### src/rtl/seg7_scan_driver.sv
// Multiplexed 7-segment display driver. Holds NUM_DIGITS packed BCD digits
// and scans them one at a time onto a shared ABCDEFG segment bus. Display
// data changes only at frame boundaries, so one frame never mixes old and
// new digits. The driver also provides leading-zero suppression, decimal
// points, an anti-ghost blank window and selectable output polarity.
module seg7_scan_driver #(
  parameter int NUM_DIGITS   = 4,
  parameter int REFRESH_DIV  = 1000,
  parameter int BLANK_CYCLES = 0,
  parameter int COMMON_ANODE = 0
) (
  input  logic                    clk,
  input  logic                    rst_n,
  input  logic [4*NUM_DIGITS-1:0] bcd_in,
  input  logic [NUM_DIGITS-1:0]   dp_in,
  input  logic                    load,
  input  logic                    lz_blank,
  output logic [6:0]              Segment,
  output logic                    dp_out,
  output logic [NUM_DIGITS-1:0]   digit_en,
  output logic                    frame_done
);

  localparam int P_W = $clog2(REFRESH_DIV);
  localparam int K_W = (NUM_DIGITS > 1) ? $clog2(NUM_DIGITS) : 1;
  localparam logic [P_W-1:0] P_LAST = P_W'(REFRESH_DIV - 1);
  localparam logic [K_W-1:0] K_LAST = K_W'(NUM_DIGITS - 1);
  localparam logic INV = (COMMON_ANODE != 0);

  // ABCDEFG pattern for one BCD code; codes 10-15 leave all segments dark.
  function automatic logic [6:0] decode_seg(input logic [3:0] code);
    logic [6:0] seg;
    case (code)
      4'd0:    seg = 7'b1111110;
      4'd1:    seg = 7'b0110000;
      4'd2:    seg = 7'b1101101;
      4'd3:    seg = 7'b1111001;
      4'd4:    seg = 7'b0110011;
      4'd5:    seg = 7'b1011011;
      4'd6:    seg = 7'b1011111;
      4'd7:    seg = 7'b1110000;
      4'd8:    seg = 7'b1111111;
      4'd9:    seg = 7'b1111011;
      default: seg = 7'b0000000;
    endcase
    return seg;
  endfunction

  logic [P_W-1:0]          p;
  logic [K_W-1:0]          k;
  logic                    slot_end;
  logic                    frame_wrap;
  logic [4*NUM_DIGITS-1:0] pend_bcd;
  logic [NUM_DIGITS-1:0]   pend_dp;
  logic [4*NUM_DIGITS-1:0] disp_bcd;
  logic [NUM_DIGITS-1:0]   disp_dp;

  assign slot_end   = (p == P_LAST);
  assign frame_wrap = slot_end && (k == K_LAST);

  // Prescaler counts cycles within a slot; the digit index advances per slot.
  always_ff @(posedge clk or negedge rst_n) begin
    if (!rst_n) begin
      p <= '0;
      k <= '0;
    end else if (slot_end) begin
      p <= '0;
      k <= (k == K_LAST) ? '0 : k + 1'b1;
    end else begin
      p <= p + 1'b1;
    end
  end

  // Pending register takes every load; the display register is refreshed only
  // as the scan wraps to digit 0, bypassing pending when load coincides.
  always_ff @(posedge clk or negedge rst_n) begin
    if (!rst_n) begin
      pend_bcd <= '0;
      pend_dp  <= '0;
      disp_bcd <= '0;
      disp_dp  <= '0;
    end else begin
      if (load) begin
        pend_bcd <= bcd_in;
        pend_dp  <= dp_in;
      end
      if (frame_wrap) begin
        disp_bcd <= load ? bcd_in : pend_bcd;
        disp_dp  <= load ? dp_in  : pend_dp;
      end
    end
  end

  // ---- stage p0: combinational decode of the current slot ----
  logic [3:0]            digit_p0;
  logic                  dp_p0;
  logic [NUM_DIGITS-1:0] en_p0;
  logic [K_W-1:0]        msd_p0;
  logic                  suppress_p0;
  logic                  blank_p0;
  logic [6:0]            seg_p0;
  logic                  dp_out_p0;
  logic [NUM_DIGITS-1:0] en_out_p0;

  if (BLANK_CYCLES > 0) begin : g_blank
    assign blank_p0 = (p < P_W'(BLANK_CYCLES));
  end else begin : g_no_blank
    assign blank_p0 = 1'b0;
  end

  // Select the active digit, find the most significant non-zero digit and
  // gate everything off for suppressed digits or the anti-ghost window.
  always_comb begin
    digit_p0 = 4'd0;
    dp_p0    = 1'b0;
    en_p0    = '0;
    msd_p0   = '0;
    for (int i = 0; i < NUM_DIGITS; i++) begin
      if (k == K_W'(i)) begin
        digit_p0 = disp_bcd[4*i +: 4];
        dp_p0    = disp_dp[i];
        en_p0[i] = 1'b1;
      end
      if (disp_bcd[4*i +: 4] != 4'd0) begin
        msd_p0 = K_W'(i);
      end
    end
    suppress_p0 = lz_blank && (k > msd_p0);
    if (suppress_p0 || blank_p0) begin
      seg_p0    = 7'b0000000;
      dp_out_p0 = 1'b0;
      en_out_p0 = '0;
    end else begin
      seg_p0    = decode_seg(digit_p0);
      dp_out_p0 = dp_p0;
      en_out_p0 = en_p0;
    end
  end

  // ---- stage p1: registered pin outputs with polarity applied ----
  always_ff @(posedge clk or negedge rst_n) begin
    if (!rst_n) begin
      Segment    <= {7{INV}};
      dp_out     <= INV;
      digit_en   <= {NUM_DIGITS{INV}};
      frame_done <= 1'b0;
    end else begin
      Segment    <= seg_p0 ^ {7{INV}};
      dp_out     <= dp_out_p0 ^ INV;
      digit_en   <= en_out_p0 ^ {NUM_DIGITS{INV}};
      frame_done <= frame_wrap;
    end
  end

endmodule

### config.mk
export PLATFORM = asap7
export DESIGN_NAME = seg7_scan_driver
export DESIGN_NICKNAME = d
export VERILOG_FILES = /design/src/rtl/seg7_scan_driver.sv
export SDC_FILE = /design/constraint.sdc
export NUM_CORES = 1
export LEC_CHECK = 0
export BUFFER_PORTS_ARGS = -buffer_cell BUFx4_ASAP7_75t_R
export CORE_MARGIN = 1
export CORE_UTILIZATION = 50
export CORNER = BC
export DETAILED_ROUTE_END_ITERATION = 12
export PLACE_DENSITY = 0.71
export RECOVER_POWER = 25
export SLEW_MARGIN = 0
export SYNTH_ARGS = -nofsm -noshare
export SYNTH_HDL_FRONTEND = slang
export SYNTH_SLANG_ARGS = --single-unit
### constraint.sdc
# times in ps, capacitances in fF
create_clock -name clk -period 650 [get_ports clk]
set_input_delay 130 -clock clk [delete_from_list [all_inputs] [get_ports clk]]
set_output_delay 130 -clock clk [all_outputs]
set_load 5 [all_outputs]
### asap7_excerpts/config.mk
# From asap7/config.mk (excerpt)
# A value set with ?= is a default, which the design's own settings replace.
export DONT_USE_CELLS          = *x1p*_ASAP7* *xp*_ASAP7*
export DONT_USE_CELLS          += SDF* ICG*
export IO_PLACER_H             ?= M4
export IO_PLACER_V             ?= M5
export MIN_ROUTING_LAYER       ?= M2
export MIN_CLK_ROUTING_LAYER   ?= M4
export MAX_ROUTING_LAYER       ?= M7
### asap7_excerpts/tech.lef
# From asap7/lef/asap7_tech_1x_201209.lef (excerpt)
LAYER M1
  TYPE ROUTING ;
  DIRECTION VERTICAL ;
  PITCH 0.036 ;
  WIDTH 0.018 ;
END M1
LAYER M2
  TYPE ROUTING ;
  DIRECTION HORIZONTAL ;
  WIDTH 0.018 ;
  PITCH 0.045 0.036 ;
END M2
LAYER M3
  TYPE ROUTING ;
  DIRECTION VERTICAL ;
  PITCH 0.036 ;
  WIDTH 0.018 ;
END M3
LAYER M4
  TYPE ROUTING ;
  DIRECTION HORIZONTAL ;
  PITCH 0.048 ;
  WIDTH 0.024 ;
END M4
LAYER M5
  TYPE ROUTING ;
  DIRECTION VERTICAL ;
  PITCH 0.048 ;
  WIDTH 0.024 ;
END M5
LAYER M6
  TYPE ROUTING ;
  DIRECTION HORIZONTAL ;
  PITCH 0.064 ;
  WIDTH 0.032 ;
END M6
LAYER M7
  TYPE ROUTING ;
  DIRECTION VERTICAL ;
  PITCH 0.064 ;
  WIDTH 0.032 ;
  TYPE ROUTING ;
  DIRECTION VERTICAL ;
END M7
# From asap7/lef/asap7sc7p5t_28_R_1x_220121a.lef (excerpt)
SITE asap7sc7p5t
  CLASS CORE ;
  SIZE 0.054 BY 0.270 ;
END asap7sc7p5t
### asap7_excerpts/setRC.tcl
# From asap7/setRC.tcl (excerpt)
# Resistance in kohm and capacitance in fF, per um of wire. Final timing uses extracted values instead.
set_layer_rc -layer M2 -resistance 4.62311E-02 -capacitance 1.84542E-01
set_layer_rc -layer M3 -resistance 3.63251E-02 -capacitance 1.53955E-01
set_layer_rc -layer M4 -resistance 2.03083E-02 -capacitance 1.89434E-01
set_layer_rc -layer M5 -resistance 1.93005E-02 -capacitance 1.71593E-01
set_layer_rc -layer M6 -resistance 1.18619E-02 -capacitance 1.76146E-01
set_layer_rc -layer M7 -resistance 1.25311E-02 -capacitance 1.47030E-01
set_wire_rc -signal -resistance 3.23151E-02 -capacitance 1.73323E-01
set_wire_rc -clock -resistance 5.13971E-02 -capacitance 1.44549E-01
### asap7_excerpts/cells.lib
/* An excerpt, not the whole library; the values are those that the flow read. It holds, for a
   selection of cell families, the type with the most instances after synthesis of the first run.
   Some cells of the worst setup path after synthesis of the first run are included. Delay tables
   are given for some arcs of that path, cut to the rows and columns near its slews and loads. Where
   several tables fit an arc's edges, the slowest sets its delay; tables that set no delay on this
   path are left out. Further tables are examples, with their first few index points only. Units and
   nominal conditions, the same in each file, are given once. Everything else is left out. */
/* asap7/lib/NLDM/asap7sc7p5t_AO_RVT_FF_nldm_211120.lib.gz */
library (asap7sc7p5t_AO_RVT_FF_nldm_211120) {
  delay_model : table_lookup;
  capacitive_load_unit (1,ff);
  leakage_power_unit : "1pW";
  time_unit : "1ps";
  voltage_unit : "1V";
  nom_temperature : 0;
  nom_voltage : 0.77;
  operating_conditions (PVT_0P77V_0C) {
    process : 1;
    temperature : 0;
    voltage : 0.77;
  }
  lu_table_template (delay_template_7x7_x1) {
    variable_1 : input_net_transition;
    variable_2 : total_output_net_capacitance;
  }
  cell (AO21x1_ASAP7_75t_R) {
    area : 0.08748;
    pin (Y) {
      direction : output;
      function : "(A1 * A2) + (B)";
      max_capacitance : 46.08;
      timing () {
        related_pin : "B";
        timing_sense : positive_unate;
        timing_type : combinational;
        when : "(!A1 * A2)";
        cell_fall (delay_template_7x7_x1) {
          index_1 ("10, 20, 40");
          index_2 ("2.88, 5.76");
          values ( \
            "22.0666, 28.9953", \
            "24.1997, 31.1317", \
            "27.5874, 34.5734" \
          );
        }
      }
    }
    pin (A1) {
      direction : input;
      capacitance : 0.620008;
    }
    pin (A2) {
      direction : input;
      capacitance : 0.634173;
    }
    pin (B) {
      direction : input;
      capacitance : 0.634463;
    }
  }
}
/* asap7/lib/NLDM/asap7sc7p5t_INVBUF_RVT_FF_nldm_220122.lib.gz */
library (asap7sc7p5t_INVBUF_RVT_FF_nldm_211120) {
  cell (INVx1_ASAP7_75t_R) {
    area : 0.04374;
    leakage_power () {
      value : 32.6162;
    }
    pin (Y) {
      direction : output;
      function : "!A";
      max_capacitance : 46.08;
    }
    pin (A) {
      direction : input;
      capacitance : 0.683716;
    }
  }
}
/* asap7/lib/NLDM/asap7sc7p5t_OA_RVT_FF_nldm_211120.lib.gz */
library (asap7sc7p5t_OA_RVT_FF_nldm_211120) {
  lu_table_template (delay_template_7x7_x1) {
    variable_1 : input_net_transition;
    variable_2 : total_output_net_capacitance;
  }
  cell (OA211x2_ASAP7_75t_R) {
    area : 0.11664;
    pin (Y) {
      direction : output;
      function : "(A1 * B * C) + (A2 * B * C)";
      max_capacitance : 92.16;
      timing () {
        related_pin : "B";
        timing_sense : positive_unate;
        timing_type : combinational;
        when : "(A1 * A2 * C)";
        cell_fall (delay_template_7x7_x1) {
          index_1 ("5, 10");
          index_2 ("1.44, 2.88");
          values ( \
            "25.5709, 28.4498", \
            "27.1545, 30.0301" \
          );
        }
      }
    }
    pin (A1) {
      direction : input;
      capacitance : 0.541166;
    }
    pin (A2) {
      direction : input;
      capacitance : 0.570419;
    }
    pin (B) {
      direction : input;
      capacitance : 0.437017;
    }
    pin (C) {
      direction : input;
      capacitance : 0.447261;
    }
  }
  cell (OA21x2_ASAP7_75t_R) {
    area : 0.10206;
    leakage_power () {
      value : 118.393;
    }
    pin (Y) {
      direction : output;
      function : "(A1 * B) + (A2 * B)";
      max_capacitance : 92.16;
    }
    pin (A1) {
      direction : input;
      capacitance : 0.618357;
    }
    pin (A2) {
      direction : input;
      capacitance : 0.64849;
    }
    pin (B) {
      direction : input;
      capacitance : 0.636321;
    }
  }
  cell (OA31x2_ASAP7_75t_R) {
    area : 0.2187;
    pin (Y) {
      direction : output;
      function : "(A1 * B1) + (A2 * B1) + (A3 * B1)";
      max_capacitance : 92.16;
      timing () {
        related_pin : "B1";
        timing_sense : positive_unate;
        timing_type : combinational;
        when : "(A1 * A2 * !A3)";
        cell_fall (delay_template_7x7_x1) {
          index_1 ("20, 40, 80");
          index_2 ("1.44, 2.88");
          values ( \
            "24.0233, 26.6975", \
            "30.2939, 33.045", \
            "39.3754, 42.3805" \
          );
        }
      }
    }
    pin (A1) {
      direction : input;
      capacitance : 0.976859;
    }
    pin (A2) {
      direction : input;
      capacitance : 0.981166;
    }
    pin (A3) {
      direction : input;
      capacitance : 1.15869;
    }
    pin (B1) {
      direction : input;
      capacitance : 0.556164;
    }
  }
}
/* asap7/lib/NLDM/asap7sc7p5t_SIMPLE_RVT_FF_nldm_211120.lib.gz */
library (asap7sc7p5t_SIMPLE_RVT_FF_nldm_250407) {
  lu_table_template (delay_template_7x7) {
    variable_1 : input_net_transition;
    variable_2 : total_output_net_capacitance;
  }
  power_lut_template (power_template_7x7) {
    variable_1 : input_transition_time;
    variable_2 : total_output_net_capacitance;
  }
  cell (AND2x2_ASAP7_75t_R) {
    area : 0.08748;
    cell_leakage_power : 91.3895;
    leakage_power () {
      value : 91.3895;
    }
    pin (Y) {
      direction : output;
      function : "(A * B)";
      max_capacitance : 92.16;
    }
    pin (A) {
      direction : input;
      capacitance : 0.565527;
    }
    pin (B) {
      direction : input;
      capacitance : 0.577011;
    }
  }
  cell (AND5x1_ASAP7_75t_R) {
    area : 0.11664;
    pin (Y) {
      direction : output;
      function : "(A * B * C * D * E)";
      max_capacitance : 368.64;
      timing () {
        related_pin : "D";
        timing_sense : positive_unate;
        timing_type : combinational;
        cell_rise (delay_template_7x7) {
          index_1 ("5, 10");
          index_2 ("5.76, 11.52, 23.04");
          values ( \
            "42.9185, 58.836, 89.3039", \
            "43.6827, 59.6158, 90.0994" \
          );
        }
      }
    }
    pin (A) {
      direction : input;
      capacitance : 0.565781;
    }
    pin (B) {
      direction : input;
      capacitance : 0.521039;
    }
    pin (C) {
      direction : input;
      capacitance : 0.519626;
    }
    pin (D) {
      direction : input;
      capacitance : 0.519304;
    }
    pin (E) {
      direction : input;
      capacitance : 0.560405;
    }
  }
  cell (NAND2x1_ASAP7_75t_R) {
    area : 0.08748;
    cell_leakage_power : 73.0228;
    leakage_power () {
      value : 73.0228;
    }
    pin (Y) {
      direction : output;
      function : "(!A) + (!B)";
      max_capacitance : 46.08;
      internal_power () {
        related_pin : "B";
        rise_power (power_template_7x7) {
          index_1 ("5, 10");
          index_2 ("0.72, 1.44");
          values ( \
            "0.258992, 0.283162", \
            "0.236216, 0.257186" \
          );
        }
      }
    }
    pin (A) {
      direction : input;
      capacitance : 1.07898;
    }
    pin (B) {
      direction : input;
      capacitance : 1.08055;
    }
  }
}
/* asap7/lib/NLDM/asap7sc7p5t_SEQ_RVT_FF_nldm_220123.lib */
library (asap7sc7p5t_SEQ_RVT_FF_nldm_220123) {
  power_lut_template (passive_power_template_7x1) {
    variable_1 : input_transition_time;
  }
  cell (DFFASRHQNx1_ASAP7_75t_R) {
    area : 0.37908;
    leakage_power () {
      value : 190.671;
    }
    pin (QN) {
      direction : output;
      function : "IQN";
      max_capacitance : 46.08;
    }
    pin (CLK) {
      direction : input;
      capacitance : 0.503152;
      internal_power () {
        when : "(!D * !RESETN * !SETN * !QN)";
        rise_power (passive_power_template_7x1) {
          index_1 ("5, 10");
          values ( \
            "0.3345, 0.32966" \
          );
        }
      }
    }
    pin (D) {
      direction : input;
      capacitance : 0.623429;
    }
    pin (RESETN) {
      direction : input;
      capacitance : 0.802909;
    }
    pin (SETN) {
      direction : input;
      capacitance : 1.16446;
    }
    ff (IQN,IQNN) {
      clear : "!SETN";
      clocked_on : "CLK";
      next_state : "!D";
      preset : "!RESETN";
    }
  }
}
=== Yosys cells after proc, flatten, opt, wreduce, memory -nomap -nowiden ===
Memories as Yosys holds them, arrays and structs flattened.
Index checks and enable logic that the tools add are counted.

* Add/subtract/negate cells: 2
* $lt $le $gt $ge: 1
* Equal/unequal tests: 4
* Multiplexer cells: 22
* Reduce and logical (&&, ||, !) cells: 6

{| class="wikitable"
|+ Operators with widths
! cell !! count
|-
| two-way mux 4 bit || 6
|-
| two-way mux 16 bit || 1
|-
| nonzero test 4 bit || 3
|-
| adder 10 x 1 -> 10 bit, second input constant || 1
|-
| == test 10 bit, second input constant || 1
|-
| two-way mux 1 bit || 10
|-
| two-way mux 10 bit || 1
|-
| two-way mux 7 bit || 1
|-
| two-way mux 2 bit || 3
|-
| == test 2 bit, second input constant || 2
|-
| adder 2 x 1 -> 2 bit, second input constant || 1
|-
| == test 2 x 1 -> 1 bit, second input constant || 1
|-
| > comparator 2 bit || 1
|-
| logical AND 1 bit || 2
|-
| zero test 2 bit || 1
|}

* Register bits after elaboration: 65
* Bits in read-only memories: 112
* Input bits: 24
* Output and inout bits: 13
* Word-level logic and storage cells: 46
* Memories kept: 1

{| class="wikitable"
|+ Memories
! memory !! depth !! bits a word !! rd ports !! clocked after memory_dff !! wr ports !! line !! RTL
|-
| (name not given) || 16 || 7 || 1 || 0 || 0 || 33 || <nowiki>case (code)</nowiki>
|}

=== Longest topological paths before layout ===
Gate-level depths: netlist of the first run.

* Word-level depth: 7
* Depth in mapped cells: 7
* Depth with buffers taken out: 5

=== Least setup slack after synthesis of the first run ===
OpenSTA, ideal clock, no wires.

* Kind: input to register
* Start point: input port lz_blank
* End point: register Segment[3]
* Library setup time: 5.9 ps
* Arrival: 247.7 ps
* Required time: 644.1 ps
* Slack: 396.4 ps
* Stages on the path: 5
* Buffers on the path: 0
* Path through: AND5x1 -> OAI21x1 -> AO21x1 -> OA31x2 -> OA211x2

* Longest elaborated chain between the ends: 2

{| class="wikitable"
|+ Ends and longest elaborated chain
! item !! line !! RTL
|-
| start, declared || 17 || <nowiki>input logic lz_blank,</nowiki>
|-
| logical AND 1 bit || 128 || <nowiki>suppress_p0 = lz_blank && (k > msd_p0);</nowiki>
|-
| two-way mux 7 bit || 129 || <nowiki>if (suppress_p0 || blank_p0) begin</nowiki>
|-
| named net seg_p0[3] || 101 || <nowiki>logic [6:0] seg_p0;</nowiki>
|-
| end signal, assigned || 143 || <nowiki>Segment <= {7{INV}};</nowiki>
|-
| end signal, assigned || 148 || <nowiki>Segment <= seg_p0 ^ {7{INV}};</nowiki>
|-
| end, declared || 18 || <nowiki>output logic [6:0] Segment,</nowiki>
|}

The timed path passes the listed nets, and every way through them passes these cells.
A chain may end at the register's enable or synchronous reset.

=== Worst setup path after layout of the first run ===
* Start point: register k[0]
* End point: register disp_dp[1]

* Longest elaborated chain between the ends: 2

{| class="wikitable"
|+ Ends and longest elaborated chain
! item !! line !! RTL
|-
| start, declared || 50 || <nowiki>logic [K_W-1:0] k;</nowiki>
|-
| start signal, assigned || 68 || <nowiki>k <= (k == K_LAST) ? '0 : k + 1'b1;</nowiki>
|-
| == test 2 bit || 59 || <nowiki>assign frame_wrap = slot_end && (k == K_LAST);</nowiki>
|-
| logical AND 1 bit || 59 ||
|-
| end signal, assigned || 89 || <nowiki>disp_dp <= load ? dp_in : pend_dp;</nowiki>
|-
| end, declared || 56 || <nowiki>logic [NUM_DIGITS-1:0] disp_dp;</nowiki>
|}

Every way passes these cells.

=== The excerpt's cells in the synthesized netlist of the first run ===
{| class="wikitable"
|+ Cells by type
! library cell !! count !! area (sq um)
|-
| DFFASRHQNx1 || 65 || 24.640
|-
| NAND2x1 || 42 || 3.674
|-
| OA21x2 || 35 || 3.572
|-
| INVx1 || 31 || 1.356
|-
| OA211x2 || 15 || 1.750
|-
| AND2x2 || 14 || 1.225
|-
| AO21x1 || 14 || 1.225
|-
| OA31x2 || 1 || 0.219
|-
| AND5x1 || 1 || 0.117
|-
| types not in the excerpt (18) || 65 || 6.780
|-
| all cells || 283 || 44.556
|}

=== Slew, load and delay along the worst setup path after synthesis of the first run ===
OpenSTA, ideal clock, no wires.

* Kind: input to register
* Arrival at the input port: 130.0 ps

{| class="wikitable"
|+ Arc by arc
! library cell !! arc !! edges !! input slew (ps) !! fanout !! output load (fF) !! cell delay (ps) !! output arrival (ps)
|-
| AND5x1 || D to Y || rise to rise || 0.0 || 2 || 2.01 || 31.8 || 161.8
|-
| OAI21x1 || B to Y || rise to fall || 19.7 || 2 || 1.27 || 11.2 || 173.0
|-
| AO21x1 || B to Y || fall to fall || 13.4 || 8 || 4.41 || 26.5 || 199.5
|-
| OA31x2 || B1 to Y || fall to fall || 24.5 || 1 || 0.43 || 23.5 || 223.0
|-
| OA211x2 || B to Y || fall to fall || 7.3 || 1 || 0.62 || 24.7 || 247.7
|}

* Arrival: 247.7 ps
* Required time: 644.1 ps
* Slack: 396.4 ps

==> results.ini, run 1 <==
[outcome]
status=finished clean

[die]
die_h_um=11.4
die_w_um=11.4
boundaryPins=37
die_area_sq_um=131
core_area_sq_um=86.3
start_util_pct=51.7
rows=34

[worst_setup_path]
worstPathRequired_ps=682
worstPathArrival_ps=332
reg2reg_depth=3
crit_family=flip-flops
timing.rr.start=k[0]
worst_setup_path_end_kind=flip-flop
r2r_slack_ps=349
worst-path-buf-inv=1
startpoint=k[0]
r2r_end=disp_dp[1]
crit_fanout=29
crit_slowest_cell=DFFASRHQNx1
worstSetupEndpoint=disp_dp[1]
crit_path_cell_trace=OR4x1 > INVx1 > AO21x1
path_class=reg2reg
cp.depth=3
max_stage_delay_ps=108
cp-start-kind=flip-flop

[cells_and_area]
drive_above_1_share_pct=33.7
syn_to_final_growth_pct=18.7
nets=402
antenna_cells=0

[synth]
syn_area_sq_um=44.6
syn_avg_cell_area_sq_um=0.157
synth_cells=283
ys_ff_latch=65
ys_warn_count=1
ys_seq_area_share_pct=55.3
synth.distinct_cells=27

[hold_path]
min-delay-path-class=reg2reg

[job]
maxCapViolations=0

[grt]
grt_pass1_vias=2447
gr-usage-all-layers_pct=6.57
grt_overflow=0
grt_max_degree=66
grt_pass1_wl_mm=1.15

[sta]
setup_tns_ps=0
fmax_mhz=3330
setup_viol=0
worst_slack_ps=349
max_slew.worst_pin.slew_ps=228
report.final.slew_viol_count=0
hold_viol_final=0
relSlewSlack_pct=28.8
hold_slack_ps=45.0
finalCritPeriodShare_pct=46.2
skew_ps=4.55
rsz0062_at_grt=false
period_minus_slack_ps=301

[placement]
io_buffers=36
place.gp.congestion=0.512
dp_slack_ps=328
place_hpwl_um=475

[clock_tree]
numCtsBuffers=9
h-tree-depth=3
cts_sinks=65
cts_hold_buf=0
cts_root_buf=BUFx2
insertion_delay_ps=46
cts_setup_buffers=0
post_cts_resized=0
cts_buffer_depth=2
clk_pin_slew_worst_paths_ps=27
tritoncts=done

[power_and_ir_drop]
p_comb_share_pct=9.6
power_density_nw_per_um2=4360
swShare_pct=31.6
internal_power_w=0.000158
p_sw_w=0.0000728
irDropWorstVdd_mv=1.17
p_leak_nw=27.2
seqPwrFrac_pct=47.2
clockPowerShare_pct=43.2

[route]
viasPerCell=5.97
drt_wl_total_um=662
vias=2691
drtIter0Drc=85
wl_per_cell_um=1.47
drc_errors=0
dr.pass1.iters=3
ant_nets=0

[how the worst min path moves through the flow]
stage                            start      endpoint  slack [ps]  cells past startpoint
after global placement     pend_bcd[4]   pend_bcd[4]          44                      2
after global routing      pend_bcd[13]  pend_bcd[13]          46                      2
after floorplan           pend_bcd[15]  pend_bcd[15]          43                      2
after detailed placement    pend_dp[0]    pend_dp[0]          44                      2
final                             p[0]          p[0]          45                      0
after CTS                         p[0]          p[0]          45                      0
[cells in the final DEF (no fill, tap or decap)]
master	count
DFFASRHQNx1	65
TIEHIx1	65
NAND2x1	42
OA21x2	35
BUFx4	35
INVx1	31
OA211x2	15
AND2x2	14
AO21x1	14
BUFx2	10
NOR2x1	7
AND3x1	7
OR3x1	6
OAI21x1	5
OR2x2	5
OR4x1	4
XNOR2x2	3
OR5x1	3
XOR2x2	3
OAI22x1	2
INVx3	2
INVx5	2
AND4x1	1
AND5x1	1
OA31x2	1
OR4x2	1
AOI21x1	1
BUFx8	1
INVx4	1
BUFx12	1
[worst register-to-register path, stage by stage (launching register included)]
cell	delay, ps
DFFASRHQNx1	108
OR4x1	86
INVx1	67
AO21x1	25
[kinds of logic after synthesis]
family / synth area share (%)
AOI/OAI and AO/OA: 17.4
xor gates and xnor gates: 2.16
buffers and inverters: 6.68
DFF: 55.3
other: 0.0982
and+or+nand+nor: 18.4
[power groups by stage]
| stage | logic, W | clock network (W) | registers, W |
|---|---|---|---|
| floorplan | 0.0000135 | 0 | 0.000112 |
| global placement | 0.0000219 | 0 | 0.000112 |
| detailed placement | 0.0000221 | 0 | 0.000112 |
| CTS | 0.0000221 | 0.000101 | 0.000109 |
| global route | 0.0000235 | 0.000106 | 0.000109 |
| finish | 0.0000221 | 0.0000995 | 0.000109 |
[per-layer routing]
layer	wire (um)	vias to the layer above	track usage, %
M6	0	0	0
M2	276	1487	15.8
M1	-	1057	-
M5	23	0	2.64
M4	47	25	2.10
M3	316	122	12.1
M7	0	-	0
[synthesized netlist by cell type]
| master | instances | share of area (%) |
|---|---|---|
| DFFASRHQNx1 | 65 | 55 |
| NAND2x1 | 42 | 8.2 |
| OA21x2 | 35 | 8.0 |
| INVx1 | 31 | 3.0 |
| OA211x2 | 15 | 3.9 |
| AND2x2 | 14 | 2.7 |
| AO21x1 | 14 | 2.7 |
| AND3x1 | 7 | 1.4 |
| BUFx2 | 7 | 1.1 |
| NOR2x1 | 7 | 1.4 |
| OR3x1 | 6 | 1.2 |
| BUFx6f | 5 | 1.6 |
| OAI21x1 | 5 | 1.3 |
| OR2x2 | 5 | 0.98 |
| OR4x1 | 4 | 0.92 |
| BUFx3 | 3 | 0.59 |
| OR5x1 | 3 | 0.79 |
| XNOR2x2 | 3 | 1.1 |
| XOR2x2 | 3 | 1.1 |
| OAI22x1 | 2 | 0.65 |
| AND4x1 | 1 | 0.23 |
| AND5x1 | 1 | 0.26 |
| AOI21x1 | 1 | 0.26 |
| BUFx5 | 1 | 0.26 |
| OA31x2 | 1 | 0.49 |
| OR4x2 | 1 | 0.26 |
| TIEHIx1 | 1 | 0.098 |
[final cells by class]
class | count | area [sq um]
tie | 65 | 2.84
multi-input combinational | 170 | 16.9
fill | 480 | 33.4
clock buffer | 11 | 1.06
inverter | 31 | 1.36
timing repair buffer | 36 | 3.65
sequential | 65 | 24.6
tap | 68 | 1.98
clock inverter | 5 | 0.437
[registers in the layout (all words and copies together), names as in the netlist]
name        flops
Segment         7
digit_en        4
disp_bcd       16
disp_dp         4
dp_out          1
frame_done      1
k               2
p              10
pend_bcd       16
pend_dp         4
[per-stage QoR]
step / utilization, % / cell area (sq um) / total power, W / instances
final: 61.3 / 52.9 / 0.000230 / 451
after global routing: 61.3 / 52.9 / 0.000238 / 451
after CTS: 61.3 / 52.9 / 0.000232 / 451
after detailed placement: 59.6 / 51.4 / 0.000134 / 435
after global placement: 59.6 / 51.4 / 0.000134 / 435
after floorplan: - / 47.4 / 0.000125 / 347
(Power assumes the default switching activity.)
==> run 2: changes to the inputs <==
--- a/config.mk
+++ b/config.mk
@@ -5,12 +5,13 @@
 export SDC_FILE = /design/constraint.sdc
 export NUM_CORES = 1
 export LEC_CHECK = 0
+export ABC_AREA = 1
 export BUFFER_PORTS_ARGS = -buffer_cell BUFx4_ASAP7_75t_R
 export CORE_MARGIN = 1
 export CORE_UTILIZATION = 50
 export CORNER = BC
 export DETAILED_ROUTE_END_ITERATION = 12
-export PLACE_DENSITY = 0.71
+export PLACE_DENSITY = 0.74
 export RECOVER_POWER = 25
 export SLEW_MARGIN = 0
 export SYNTH_ARGS = -nofsm -noshare
==> constraint.sdc (replaced) <==
# times in ps, capacitances in fF
create_clock -name clk -period 263 [get_ports clk]
set_input_delay 52.6 -clock clk [delete_from_list [all_inputs] [get_ports clk]]
set_output_delay 52.6 -clock clk [all_outputs]
set_load 5 [all_outputs]
==> results.ini, run 2 <==
[synth]
ys_ff_latch=65  ; unchanged
ys_async_sr_fraction_pct=100  ; unchanged
netlist.area_leader.share_pct=52.1  ; -3.2 points
syn_area_sq_um=47.3  ; +6.1%
synthTopCellsByArea=DFFASRHQNx1 52%, NAND2x1 10%, OAI21x1 7.9%, INVx1 5.9%, OA21x2 5.2%
ys_warn_count=1  ; unchanged
yosysMostFrequentCell=DFFASRHQNx1
ys.flop_type=DFFASRHQNx1
yosys.area.top_type=DFFASRHQNx1
syn_avg_cell_area_sq_um=0.147  ; -6.5%
ys_seq_area_share_pct=52.1  ; -3.2 points
synth.distinct_cells=25  ; -7.4%
synth_common_cells=65 x DFFASRHQNx1, 64 x INVx1, 55 x NAND2x1
synth_cells=321  ; +13%

[sta]
skew_ps=4.56  ; +0.00861 ps
finalCritPeriodShare_pct=87.0  ; +41 points
setup_tns_ps=0  ; unchanged
rsz0062_at_grt=false
relSlewSlack_pct=17.2  ; -12 points
period_minus_slack_ps=229  ; -71.8 ps
worst_slack_ps=34.2  ; -315 ps
max_slew.worst_pin.slew_ps=265  ; +37.0 ps
hold_viol_final=0  ; unchanged
fmax_mhz=4370  ; +31%
setup_viol=0  ; unchanged
report.final.slew_viol_count=0  ; unchanged

[hold_path]
min-delay-path-class=in2async

[worst_setup_path]
startpoint=k[0]
worstPathArrival_ps=260  ; -72 ps
worstSetupEndpoint=Segment[0]
timing.rr.start=k[0]
r2r_slack_ps=34  ; -315 ps
worst_setup_path_end_kind=flip-flop
crit_fanout=11  ; -62%
crit_path_cell_trace=NOR2x2 > AND2x2 > INVx1 > OAI21x1 > NOR2x2 > NOR2x1 > NAND2x1 > AND2x2
reg2reg_depth=8  ; +5
r2r_end=Segment[0]
worstPathRequired_ps=295  ; -387 ps
crit_family=simple AND/OR/NAND/NOR gates
cp.depth=8  ; +5
max_stage_delay_ps=70  ; -39 ps
crit_slowest_cell=DFFASRHQNx1
worst-path-buf-inv=1  ; unchanged
cp-start-kind=flip-flop
path_class=reg2reg

[clock_tree]
cts_hold_buf=0  ; unchanged
tritoncts=done
numCtsBuffers=9  ; unchanged
clk_pin_slew_worst_paths_ps=25  ; about the same
insertion_delay_ps=46  ; about the same
cts_sinks=65  ; unchanged
cts_root_buf=BUFx2
h-tree-depth=3  ; unchanged
cts_buffer_depth=2  ; unchanged
post_cts_resized=0  ; unchanged
cts_setup_buffers=0  ; unchanged

[cells_and_area]
mostFrequentLayoutCells=65 x DFFASRHQNx1, 65 x TIEHIx1, 64 x INVx1, 55 x NAND2x1, 35 x BUFx4
drive_above_1_share_pct=24.4  ; -9.3 points
syn_to_final_growth_pct=19.3
antenna_cells=0  ; unchanged
top_regs=disp_bcd x16, pend_bcd x16, p x10
nets=449  ; +12%
postLayoutCoreUtil_pct=61.7  ; +0.43 points
instances_no_fill=500  ; +11%
fillers=489  ; +1.9%

[route]
wl_per_cell_um=1.38  ; -6.3%
route.top_layer_used=M5
routed-wl-m4_um=46  ; -2.1%
wl_m2_um=269  ; -2.5%
drt_wl_total_um=688  ; +3.9%
drtIter0Drc=64  ; -25%
drc_errors=0  ; unchanged
vias=2808  ; +4.3%
dr.pass1.iters=3  ; unchanged
ant_nets=0  ; unchanged
viasPerCell=5.62  ; -5.9%
m3_length_um=343  ; +8.5%

[grt]
grt_pass1_vias=2760  ; +13%
gr-usage-all-layers_pct=6.92  ; +0.35 points
grt_max_degree=66  ; unchanged
grt_overflow=0  ; unchanged
grt_pass1_wl_mm=1.22  ; +6.4%

[die]
die_area_sq_um=137  ; +5.0%
core_area_sq_um=91.3  ; +5.9%
die_h_um=11.7  ; +2.5%
rows=35  ; +2.9%
boundaryPins=37  ; unchanged
start_util_pct=51.7  ; +0.091 points
die_w_um=11.7  ; +2.5%

[power_and_ir_drop]
irDropWorstVdd_mv=3.03  ; +160%
finalPower_w=0.000575  ; +150%
p_leak_nw=28.2  ; +3.9%
power_density_nw_per_um2=10200  ; +130%

[placement]
place.gp.congestion=0.535  ; +4.5%
place_hpwl_um=514  ; +8.1%
io_buffers=36  ; unchanged
dp_cells=484  ; +11%
dp_slack_ps=38.7  ; -289 ps

[outcome]
status=finished clean

[job]
maxCapViolations=0  ; unchanged

[run 2: changes by cell type after synthesis, moves of 12 or more]
cell	previous run	this run
OAI21x1	5	32
AOI21x1	1	17
INVx1	31	64
OA211x2	15	0
AO21x1	14	2
NAND2x1	42	55
[run 2: layout make-up]
cell class | instances | area, sq um | share of cell area [%]
sequential | 65 | 24.6 | 43.7
multi-input combinational | 178 | 18.6 | 32.9
timing repair buffer | 40 | 3.99 | 7.09
inverter | 66 | 2.93 | 5.20
tie | 65 | 2.84 | 5.04
tap | 70 | 2.04 | 3.62
clock buffer | 12 | 1.04 | 1.84
clock inverter | 4 | 0.321 | 0.569
[run 2: per-layer routing]
layer	GRT usage, %	up-vias
M1	-	1122
M2	15.1	1559
M3	13.4	100
M4	2.56	27
M5	3.07	0
M6	0	0
M7	0	-
[run 2: cell families (layout without fill, tap and decap cells)]
logic type,after synthesis,after routing,synth area share [%]
other,1,65,0.0925
buffers and inverters,77,122,8.48
flip-flops,65,65,52.1
AO/OA/AOI/OAI,77,77,18.4
XOR/XNOR,6,6,2.04
AND/OR/NAND/NOR,95,95,18.8
[run 2: where the power goes]
part | leakage, nW | switching [W] | internal (W)
clock network | 0.935 | 0.000137 | 0.0000893
logic | 19.7 | 0.0000363 | 0.0000241
registers | 7.58 | 0.00000317 | 0.000285
[run 2: stage by stage]
stage / cell area (sq um) / hold WS (ps)
finish: 56.4 / 26.9
global route: 56.4 / 30.2
CTS: 56.4 / 24.5
detailed placement: 55.1 / 40.6
global placement: 55.1 / 40.4
floorplan: 50.1 / 35.7
[run 2: how the worst min path moves through the flow]
stage                          start           end  slack, ps  cells after the start
after floorplan                rst_n    Segment[0]         36                      0
after global placement          p[0]          p[0]         40                      0
after detailed placement        p[0]          p[0]         41                      0
after CTS                      rst_n          p[3]         24                      1
after global routing      bcd_in[10]  pend_bcd[10]         30                      4
final                          rst_n          p[1]         27                      1
==> run 3: changes to the inputs <==
--- a/config.mk
+++ b/config.mk
@@ -7,7 +7,7 @@
 export LEC_CHECK = 0
 export ABC_AREA = 1
 export BUFFER_PORTS_ARGS = -buffer_cell BUFx4_ASAP7_75t_R
-export CORE_MARGIN = 1
+export CORE_MARGIN = 1.2
 export CORE_UTILIZATION = 50
 export CORNER = BC
 export DETAILED_ROUTE_END_ITERATION = 12
==> results.ini, run 3 (same netlist as run 2, synthesis figures left out) <==
[placement]
dpl-instance-area_sq_um=55.1  ; unchanged
place.gp.congestion=0.527  ; -1.4%
place_hpwl_um=524  ; +1.9%
io_buffers=36  ; unchanged
dp_cells=484  ; unchanged

[clock_tree]
cts_hold_buf=0  ; unchanged
numCtsBuffers=9  ; unchanged
insertion_delay_ps=46  ; about the same
cts_setup_buffers=0  ; unchanged
clk_pin_slew_worst_paths_ps=23  ; -2 ps
cts_sinks=65  ; unchanged
h-tree-depth=3  ; unchanged
cts_root_buf=BUFx2
cts_buffer_depth=2  ; unchanged
post_cts_resized=0  ; unchanged
tritoncts=done

[cells_and_area]
instances_no_fill=499  ; -0.20%
nets=449  ; unchanged
syn_to_final_growth_pct=19.7
final_area_sq_um=56.6  ; +0.39%
antenna_cells=0  ; unchanged
drive_above_1_share_pct=24.2  ; -0.18 points
top_regs=disp_bcd x16, pend_bcd x16, p x10
mostFrequentLayoutCells=65 x DFFASRHQNx1, 65 x TIEHIx1, 64 x INVx1, 55 x NAND2x1, 35 x BUFx4
fillers=493  ; +0.82%

[power_and_ir_drop]
power_density_nw_per_um2=10700  ; +4.6%
p_leak_nw=28.5  ; +0.89%
irDropWorstVdd_mv=3.34  ; +10%

[route]
drt_wl_total_um=696  ; +1.2%
dr.pass1.iters=3  ; unchanged
route.top_layer_used=M5
wl_m2_um=268  ; -0.37%
m3_length_um=344  ; +0.29%
routed-wl-m4_um=56  ; +22%
drc_errors=0  ; unchanged
ant_nets=0  ; unchanged
viasPerCell=5.65  ; +0.59%
drtIter0Drc=48  ; -25%
wl_per_cell_um=1.39  ; +1.4%
vias=2819  ; +0.39%

[sta]
rsz0062_at_grt=false
period_minus_slack_ps=233  ; +3.88 ps
fmax_mhz=4300  ; -1.7%
max_slew.worst_pin.slew_ps=217  ; -48.0 ps
hold_viol_final=0  ; unchanged
relSlewSlack_pct=32.2  ; +15 points
setup_viol=0  ; unchanged
report.final.slew_viol_count=0  ; unchanged
setup_tns_ps=0  ; unchanged
finalCritPeriodShare_pct=88.5  ; +1.5 points
skew_ps=4.37  ; -0.184 ps

[outcome]
status=finished clean

[die]
die_h_um=12.1  ; +3.4%
rows=35  ; unchanged
die_area_sq_um=147  ; +6.9%
core_area_sq_um=91.3  ; unchanged
start_util_pct=51.7  ; unchanged
boundaryPins=37  ; unchanged
die_w_um=12.1  ; +3.4%

[worst_setup_path]
worstPathRequired_ps=294  ; about the same
worst_setup_path_end_kind=flip-flop
crit_fanout=11  ; unchanged
crit_slowest_cell=DFFASRHQNx1
max_stage_delay_ps=70  ; about the same
crit_family=simple AND/OR/NAND/NOR gates
crit_path_cell_trace=NOR2x2 > AND2x2 > INVx1 > OAI21x1 > NOR2x2 > NOR2x1 > NAND2x1 > AND2x2
cp-start-kind=flip-flop
worstPathArrival_ps=264  ; +3 ps
r2r_slack_ps=30  ; -4 ps
worst-path-buf-inv=1  ; unchanged
path_class=reg2reg

[grt]
grt_pass1_wl_mm=1.22  ; -0.25%
grt_pass1_vias=2703  ; -2.1%
grt_max_degree=66  ; unchanged
gr-usage-all-layers_pct=6.27  ; -0.65 points
grt_overflow=0  ; unchanged

[job]
maxCapViolations=0  ; unchanged

[hold_path]
min-delay-path-class=in2reg

[run 3: changes by cell type in the layout (fill, tap and decap cells not counted), sizes merged]
| cell | change |
|---|---|
| BUF | +2 |
| INV | -3 |
[run 3: worst register-to-register path: stages (launching register included)]
cell	delay, ps
DFFASRHQNx1	70
NOR2x2	35
AND2x2	29
INVx1	9
OAI21x1	21
NOR2x2	15
NOR2x1	14
NAND2x1	10
AND2x2	15
[run 3: per-layer routing]
layer	up-vias	global-route usage (%)
M1	1121	-
M2	1556	14.3
M3	118	11.9
M4	24	2.51
M5	0	2.26
M6	0	0
M7	-	0
[run 3: layout make-up]
class                           instances  area (sq um)  share of cell area (%)
Tie cell                               65          2.84                    5.02
Inverter                               66          2.93                    5.18
Multi-Input combinational cell        178          18.6                    32.8
Clock inverter                          1        0.0875                   0.155
Clock buffer                           14          1.49                    2.63
Sequential cell                        65          24.6                    43.5
Tap cell                               70          2.04                    3.61
Timing Repair Buffer                   40          3.99                    7.06
[run 3: final timing paths]
| check | from | endpoint | depth (start not counted) |
|---|---|---|---|
| max in group asynchronous | rst_n | disp_bcd[6] | 1 |
| min in group asynchronous | rst_n | p[0] | 1 |
| worst min-delay path | bcd_in[14] | pend_bcd[14] | 4 |
| worst min register to register | p[0] | p[0] | 0 |
| worst max-delay path | k[0] | Segment[0] | 8 |
| worst max register to register | k[0] | Segment[0] | 8 |
[run 3: through the flow]
step / utilization (%) / setup WS (ps) / hold WS [ps] / total power [W]
CTS: 62.0 / 31.4 / 25.7 / 0.000607
global route: 62.0 / 23.2 / 31.2 / 0.000623
finish: 62.0 / 30.3 / 33.9 / 0.000604
floorplan: - / 71.3 / 35.7 / 0.000335
detailed placement: 60.3 / 38.4 / 41.2 / 0.000357
global placement: 60.3 / 43.4 / 40.7 / 0.000356
[run 3: where the power goes]
group,internal (W),switching [W]
combinational,0.0000241,0.0000361
clock,0.000129,0.000126
sequential,0.000285,0.00000314
total,0.000438,0.000165
